--- src/rtl/rdid_reader.sv ---
`default_nettype none
// rdid_reader: SPI mode-0 master that sends RDID and captures the 3-byte JEDEC ID.
// Build option RDID_AUTO_START_EN launches one read on the first clk after reset.
module rdid_reader #(
    parameter int unsigned CLK_DIV  = 4,
    parameter logic [7:0]  RDID_CMD = 8'h9F
) (
    input  logic       clk,
    input  logic       reset,
    input  logic       start,
    output logic       busy,
    output logic       done,
    output logic       spi_cs_n,
    output logic       spi_sck,
    output logic       spi_mosi,
    input  logic       spi_miso,
    output logic [7:0] manufacture_id,
    output logic [7:0] memory_type,
    output logic [7:0] memory_capacity
);

    localparam int unsigned         c_div_w   = $clog2(CLK_DIV);
    localparam logic [c_div_w-1:0]  c_div_max = c_div_w'(CLK_DIV - 1);

    localparam logic [1:0] c_st_idle  = 2'd0;
    localparam logic [1:0] c_st_setup = 2'd1;
    localparam logic [1:0] c_st_shift = 2'd2;
    localparam logic [1:0] c_st_hold  = 2'd3;

    logic [1:0]         state_q, state_d;
    logic [c_div_w-1:0] div_q, div_d;
    logic [5:0]         bit_q, bit_d;
    logic [23:0]        shift_q, shift_d;
    logic               cs_n_q, cs_n_d;
    logic               sck_q, sck_d;
    logic               mosi_q, mosi_d;
    logic               busy_q, busy_d;
    logic               done_q, done_d;
    logic [7:0]         mfr_q, mfr_d;
    logic [7:0]         type_q, type_d;
    logic [7:0]         cap_q, cap_d;

    logic               w_tick;
    logic               w_start;
    logic               w_accept;
    logic [5:0]         w_bit_nxt;

`ifdef RDID_AUTO_START_EN
    logic auto_q;

    always_ff @(posedge clk or posedge reset) begin
        if (reset) auto_q <= 1'b1;
        else       auto_q <= 1'b0;
    end

    assign w_start = start | auto_q;
`else
    assign w_start = start;
`endif

    assign w_tick    = (div_q == c_div_max);
    // The done cycle is still IDLE, so a request landing there must be masked.
    assign w_accept  = (state_q == c_st_idle) && w_start && !done_q;
    assign w_bit_nxt = bit_q + 6'd1;

    always_ff @(posedge clk or posedge reset) begin
        if (reset) begin
            state_q <= c_st_idle;
            div_q   <= '0;
            bit_q   <= '0;
            shift_q <= '0;
            cs_n_q  <= 1'b1;
            sck_q   <= 1'b0;
            mosi_q  <= 1'b0;
            busy_q  <= 1'b0;
            done_q  <= 1'b0;
            mfr_q   <= '0;
            type_q  <= '0;
            cap_q   <= '0;
        end else begin
            state_q <= state_d;
            div_q   <= div_d;
            bit_q   <= bit_d;
            shift_q <= shift_d;
            cs_n_q  <= cs_n_d;
            sck_q   <= sck_d;
            mosi_q  <= mosi_d;
            busy_q  <= busy_d;
            done_q  <= done_d;
            mfr_q   <= mfr_d;
            type_q  <= type_d;
            cap_q   <= cap_d;
        end
    end

    always_comb begin
        state_d = state_q;
        case (state_q)
            c_st_idle:  if (w_accept) state_d = c_st_setup;
            c_st_setup: if (w_tick) state_d = c_st_shift;
            c_st_shift: if (w_tick && sck_q && (bit_q == 6'd31)) state_d = c_st_hold;
            c_st_hold:  if (w_tick) state_d = c_st_idle;
            default:    state_d = c_st_idle;
        endcase
    end

    always_comb begin
        div_d   = (state_q == c_st_idle || w_tick) ? '0 : div_q + 1'b1;
        bit_d   = bit_q;
        shift_d = shift_q;
        cs_n_d  = cs_n_q;
        sck_d   = sck_q;
        mosi_d  = mosi_q;
        busy_d  = busy_q;
        done_d  = 1'b0;
        mfr_d   = mfr_q;
        type_d  = type_q;
        cap_d   = cap_q;
        case (state_q)
            c_st_idle: begin
                if (w_accept) begin
                    cs_n_d = 1'b0;
                    busy_d = 1'b1;
                    mosi_d = RDID_CMD[7];
                    bit_d  = '0;
                end
            end
            c_st_shift: begin
                if (w_tick && !sck_q) begin
                    sck_d = 1'b1;
                    if (bit_q >= 6'd8) shift_d = {shift_q[22:0], spi_miso};
                end else if (w_tick) begin
                    sck_d  = 1'b0;
                    bit_d  = w_bit_nxt;
                    // Bit index 7-k equals ~k over three bits.
                    mosi_d = (w_bit_nxt < 6'd8) ? RDID_CMD[~w_bit_nxt[2:0]] : 1'b0;
                    if (bit_q == 6'd31) cs_n_d = 1'b1;
                end
            end
            c_st_hold: begin
                if (w_tick) begin
                    mfr_d  = shift_q[23:16];
                    type_d = shift_q[15:8];
                    cap_d  = shift_q[7:0];
                    done_d = 1'b1;
                    busy_d = 1'b0;
                end
            end
            default: ;
        endcase
    end

    assign busy            = busy_q;
    assign done            = done_q;
    assign spi_cs_n        = cs_n_q;
    assign spi_sck         = sck_q;
    assign spi_mosi        = mosi_q;
    assign manufacture_id  = mfr_q;
    assign memory_type     = type_q;
    assign memory_capacity = cap_q;

endmodule
`default_nettype wire

--- config.mk ---
export PLATFORM = ihp-sg13g2
export DESIGN_NAME = rdid_reader
export DESIGN_NICKNAME = d
export VERILOG_FILES = /design/src/rtl/rdid_reader.sv
export SDC_FILE = /design/constraint.sdc
export NUM_CORES = 1
export LEC_CHECK = 0
export BUFFER_PORTS_ARGS = -buffer_cell sg13g2_buf_2
export CAP_MARGIN = 25
export CORE_UTILIZATION = 58
export DETAILED_ROUTE_END_ITERATION = 8
export GPL_ROUTABILITY_DRIVEN = 0
export PLACE_DENSITY_LB_ADDON = 0.05
export SLEW_MARGIN = 10
export SYNTH_ARGS = -nofsm -noshare
export SYNTH_HDL_FRONTEND = slang
export SYNTH_SLANG_ARGS = --single-unit
--- constraint.sdc ---
create_clock -name clk -period 2.3 [get_ports clk]
set_input_delay 0.23 -clock clk [delete_from_list [all_inputs] [get_ports clk]]
set_output_delay 0.23 -clock clk [all_outputs]
set_load 0.005 [all_outputs]
==> results_dict.tcl, run 1 <==
set metrics [dict create \
    dr.first_iter.drc_count 66 \
    period_share_pct 59.9 \
    crit_buf_inv 1 \
    min_path_cells 2 \
    hold_viol 0 \
    skew_ns 0.00246 \
    synth_seq_cells 63 \
    antenna_left 0 \
    cts-htree-levels 4 \
    ctsHoldBuffers 0 \
    synth_warnings 1 \
    synth_top_cell_by_area "dfrbpq_1" \
    max_slew_margin_pct 90.1 \
    n_antenna_cell 0 \
    dp_hpwl_um 4890 \
    hold_start "spi_miso" \
    crit_chain "nor2b_2 > nand3_1 > nor3_2 > buf_1 > mux2_1" \
    synth_top_area_share_pct 66.4 \
    dr.pass1.iters 4 \
    final_area_um2 5370 \
    rr_endpoint "shift_q[5]$_DFFE_PP0P_" \
    placed_area_um2 4980 \
    post-route-min-period_ns 1.38 \
    grt_setup_unrepaired "no" \
    portBuffers 32 \
    wl_metal2_um 3670 \
    criticalPathCategory "register to register" \
    fin_nets 246 \
    fp-row-count 23 \
    cp_data_arrival_time_ns 1.58 \
    overflow 0 \
    dr_wl_metal4_um 122 \
    cts_resized 0 \
    core-area_um2 7720 \
    ys_seq_area_share_pct 66.4 \
    ir_drop_v 0.00309 \
    die_x_um 124 \
    highest_layer "Metal4" \
    synth_cell_types 25 \
    antenna_found_initial 0 \
    root_buffer "buf_4" \
    final_common_cell "dfrbpq_1" \
    worst_slew_pin_slew_ns 0.247 \
    layout-drive-gt1-share_pct 21.6 \
    vias 1496 \
    cp_slowest_stage_delay_ns 0.26 \
    nWellTaps 0 \
    clk_latency_ns 0.32 \
    p_per_area_nw_per_um2 530 \
    fin_util_pct 69.6 \
    drt-total-wl_um 6470 \
    cts.reportedPaths.clkPinSlew_ns 0.03 \
    avgSynthCellArea_um2 25.7 \
    max_freq_ghz 0.726 \
    setup_viol 0 \
    crit_slowest_cell "buf_1" \
    synthTopCellsByArea "dfrbpq_1 66%, mux2_1 19%, o21ai_1 1.8%" \
    cts.sinks 63 \
    die-area_um2 15500 \
    hp-class "input pin to register" \
    cap_violations 0 \
    cts_buffers 17 \
    cts_tree "done" \
    drc 0 \
    crit_required_ns 2.51 \
    violations "max-fanout violations" \
    wl_metal3_um 2680 \
    wl_per_cell_um 26.8 \
    grt_pass1_wl_um 10700 \
    crit_start "state_q[1]$_DFFE_PP0P_" \
    syn_to_final_growth_pct 15.7 \
    postCtsSetupBuffers 0 \
    grt_max_degree 17 \
    critical_path.top_delay_family "simple AND/OR/NAND/NOR gates" \
    syn-cell-area_um2 4640 \
    clk_path_buf_depth 2 \
    fin_ws_ns 0.923 \
    drv_fanout 1 \
    rr_worst_depth 5 \
    p_total_uw 2850 \
    path_depth 5 \
    place_ws_ns 0.892 \
    syn_inst 181 \
    start_kind "register" \
    grt_usage_pct 6.35 \
    p_leak_uw 0.185 \
    min_to "shift_q[0]$_DFFE_PP0P_" \
    ioPinCount 33 \
    syn_nets 185 \
    endpoint_kind "register" \
    worst-path-max-fanout 8 \
    setup_tns_ns 0 \
    die_h_um 124 \
    r2r-start "state_q[1]$_DFFE_PP0P_" \
    r2r_slack_ns 0.92 \
    outcome "complete, but fails checks" \
    final_cell_mix "63 x dfrbpq_1, 48 x mux2_1, 33 x buf_2, 16 x buf_8, 15 x buf_1" \
    routed_via_density 6.21 \
    grt_pass1_vias 1644 \
    start_util_pct 60.2 \
    final-max-slew-violation-count 0 \
]
## per-stage QoR
stage / hold WS, ns / cells
after global placement: 0.298 / 223
after detailed placement: 0.309 / 223
final: 0.0966 / 241
after global routing: 0.0637 / 241
after CTS: 0.0799 / 241
after floorplan: 0.283 / 181
## per-layer routing
layer   vias to the layer above  track usage [%]
Metal3                       24             9.25
Metal1                      808                -
Metal4                        0                0
Metal2                      664             17.2
Metal5                        -                0
## synthesized netlist by cell type
master and instances:
inv_1 7, o21ai_1 9, nor2b_1 1, and2_1 2, a22oi_1 2, and3_1 1, nor3_2 1, a21oi_1 5
nand4_1 1, nand2b_1 1, nand3_1 8, xnor2_1 4, xor2_1 1, buf_1 4, nand2_1 5, mux2_1 48
or2_1 2, nor2_1 6, and4_1 1, a21o_1 4, a221oi_1 1, nor2b_2 1, or3_1 1, buf_8 2
dfrbpq_1 63
## registers in the layout, summed over array words and instances, names as in the netlist
name and count:
spi_mosi 1, shift_q 24, bit_q 6, memory_capacity 8
manufacture_id 8, spi_cs_n 1, memory_type 8, state_q 2
busy 1, div_q 2, done 1, spi_sck 1
## cell type report
cell class                      instances  area, um2
Clock buffer                           17        392
Fill cell                             329       2350
Sequential cell                        63       3090
Clock inverter                          1       5.44
Inverter                                7       38.1
Multi-Input combinational cell        105       1440
Timing Repair Buffer                   48        408
## cells by family (layout without fill, tap and decap cells)
logic type	Yosys count	in the layout	synth area share [%]
xor gates and xnor gates	5	5	1.56
buffers and inverters	13	73	2.46
and+or+nand+nor	31	31	6.17
muxes	48	48	18.8
AOI/OAI and AO/OA	21	21	4.61
DFF	63	63	66.4
## worst max-delay path by stage
stage / to / slack [ns]
final: shift_q[5]$_DFFE_PP0P_ / 0.92
after CTS: shift_q[5]$_DFFE_PP0P_ / 0.88
after detailed placement: shift_q[6]$_DFFE_PP0P_ / 0.89
after global placement: shift_q[10]$_DFFE_PP0P_ / 1.0
after floorplan: bit_q[0]$_DFFE_PP0P_ / 0.76
after global routing: shift_q[5]$_DFFE_PP0P_ / 0.75
## where the power goes
group / switching, uW / internal (uW)
sequential: 80.8 / 1650
clock: 281 / 523
combinational: 151 / 161
total: 513 / 2340
Note: power is estimated with default switching activity, not from simulation.
==> inputs of run 2 (changes only) <==
- CORE_UTILIZATION: 58 -> 51
- clock period: 2.3 -> 1.2 ns (I/O delays scaled with it)
==> run 2 against run 1 <==
Net effect:
- first-iteration DRC count is 7.6% higher
- wire length is 0.71% higher
- clock skew hardly changed
- highest routed layer unchanged
- sequential share of layout area is 0.84 points lower
- global-route usage is 0.57 points lower
- cell area is 1.5% higher
- sequential cell count stayed put
- die area is 9.8% higher
- non-clock buffer count is 7 higher
- the run still ends with max-fanout violations unresolved
==> results_dict.tcl, run 2 (same netlist as run 1, synthesis figures left out) <==
set metrics [dict create \
    outcome "complete, but fails checks" \
    violations "max-fanout violations" \
    endpoint_kind "register" \
    worst-path-max-fanout 8 \
    hp-class "input pin to asynchronous set/reset pin" \
    max_freq_ghz 0.897 \
    dr.pass1.iters 4 \
    syn_to_final_growth_pct 17.4 \
    grt_setup_unrepaired "no" \
    p_per_area_nw_per_um2 1010 \
    dr_wl_metal4_um 30 \
    setup_viol 0 \
    fin_util_pct 63.3 \
    largest_reg_flops 24 \
    period_share_pct 92.9 \
    wl_per_cell_um 26.3 \
    p_seq_share_pct 59.8 \
    highest_layer "Metal4" \
    final-max-slew-violation-count 0 \
    drc 0 \
    start_kind "register" \
    skew_ns 0.00208 \
    p_int_uw 4500 \
    ioPinCount 33 \
    dp_hpwl_um 4720 \
    antenna_left 0 \
    wl_metal3_um 2910 \
    layout-drive-gt1-share_pct 24.2 \
    cp_data_arrival_time_ns 1.32 \
    root_buffer "buf_4" \
    grt_pass1_wl_um 10700 \
    ir_drop_v 0.00428 \
    placed_area_um2 5040 \
    die_x_um 130 \
    overflow 0 \
    p_comb_share_pct 11.9 \
    die-area_um2 17000 \
    cts_resized 0 \
    sw_frac_of_total_pct 18.4 \
    clk_latency_ns 0.33 \
    cts_tree "done" \
    final_cell_mix "63 x dfrbpq_1, 48 x mux2_1, 39 x buf_2, 16 x buf_8, 14 x buf_1" \
    clkPwrFrac_pct 28.3 \
    cap_violations 0 \
    p_leak_uw 0.238 \
    postCtsSetupBuffers 0 \
    drv_fanout 1 \
    drt-total-wl_um 6510 \
    setup_tns_ns 0 \
    n_antenna_cell 0 \
    crit_required_ns 1.41 \
    fp-row-count 24 \
    hold_viol 0 \
    portBuffers 32 \
    final_common_cell "dfrbpq_1" \
    regMostFlops "shift_q" \
    fin_nets 253 \
    worst_slew_pin_slew_ns 0.239 \
    clk_path_buf_depth 2 \
    post-route-min-period_ns 1.12 \
    cts-htree-levels 4 \
    die_h_um 130 \
    nWellTaps 0 \
    vias 1540 \
    grt_pass1_vias 1693 \
    cts_buffers 17 \
    wl_metal2_um 3570 \
    max_slew_margin_pct 90.5 \
    p_switching_uw 1010 \
    criticalPathCategory "register to register" \
    antenna_found_initial 0 \
    grt_usage_pct 5.78 \
    grt_max_degree 17 \
    final_area_um2 5450 \
    cts.reportedPaths.clkPinSlew_ns 0.03 \
    start_util_pct 53.9 \
    cts.sinks 63 \
    routed_via_density 6.21 \
    core-area_um2 8620 \
    dr.first_iter.drc_count 71 \
]
-- run 2: changes by cell type in the layout (fill, tap and decap cells not counted), sizes merged --
| cell | change |
|---|---|
| buf | +6 |
| dlygate4sd3 | +1 |
-- run 2: power groups by stage --
stage | combinational [uW] | sequential (uW) | clock [uW]
after floorplan | 447 | 3310 | 0
after global placement | 637 | 3310 | 0
after detailed placement | 656 | 3330 | 0
after CTS | 662 | 3300 | 1590
after global routing | 733 | 3320 | 1680
final | 656 | 3300 | 1560
-- run 2: timing repair --
| item | in CTS | in global routing |
|---|---|---|
| endpoints found under the setup margin | 0 | 0 |
| hold buffers | 1 | 0 |
| endpoints found under the hold margin | 1 | 0 |
-- run 2: critical path: stages, from the launching register on --
cell	delay, ns
dfrbpq_1	0.23
nand3_1	0.17
or2_1	0.15
buf_2	0.15
buf_4	0.14
mux2_1	0.15
-- run 2: area by class of cell --
cell class                 instances  area (um2)
sequential                        63        3090
clock inverter                     1        5.44
timing repair buffer              55         486
clock buffer                      17         392
inverter                           7        39.9
fill                             404        3170
multi-input combinational        105        1440
-- run 2: per-layer routing --
metal,track usage [%],up-vias
Metal5,0,-
Metal4,0,0
Metal3,8.92,10
Metal2,15.0,705
Metal1,-,825
-- run 2: through the flow --
stage	setup WS [ns]	hold slack [ns]	power, uW	std cells
after CTS	0.0734	0.0450	5550	248
after global placement	0.122	0.298	3950	229
after floorplan	0.0169	0.249	3750	181
final	0.0848	0.0482	5520	248
after global routing	0.00649	0.0303	5730	248
after detailed placement	0.0853	0.303	3990	229
-- run 2: final timing paths --
| check | startpoint | end | slack [ns] | cells after the start |
|---|---|---|---|---|
| max | div_q[0]$_DFF_PP0_ | memory_capacity[5]$_DFFE_PP0P_ | 0.08 | 5 |
| min | reset | manufacture_id[0]$_DFFE_PP0P_ | 0.05 | 2 |
| max reg2reg | div_q[0]$_DFF_PP0_ | memory_capacity[5]$_DFFE_PP0P_ | 0.08 | 5 |
| min reg2reg | spi_cs_n$_DFFE_PP1P_ | spi_cs_n$_DFFE_PP1P_ | 0.31 | 1 |
| max in group asynchronous | reset | bit_q[4]$_DFFE_PP0P_ | 0.76 | 4 |
| min in group clk | start | state_q[0]$_DFFE_PP0P_ | 0.18 | 5 |
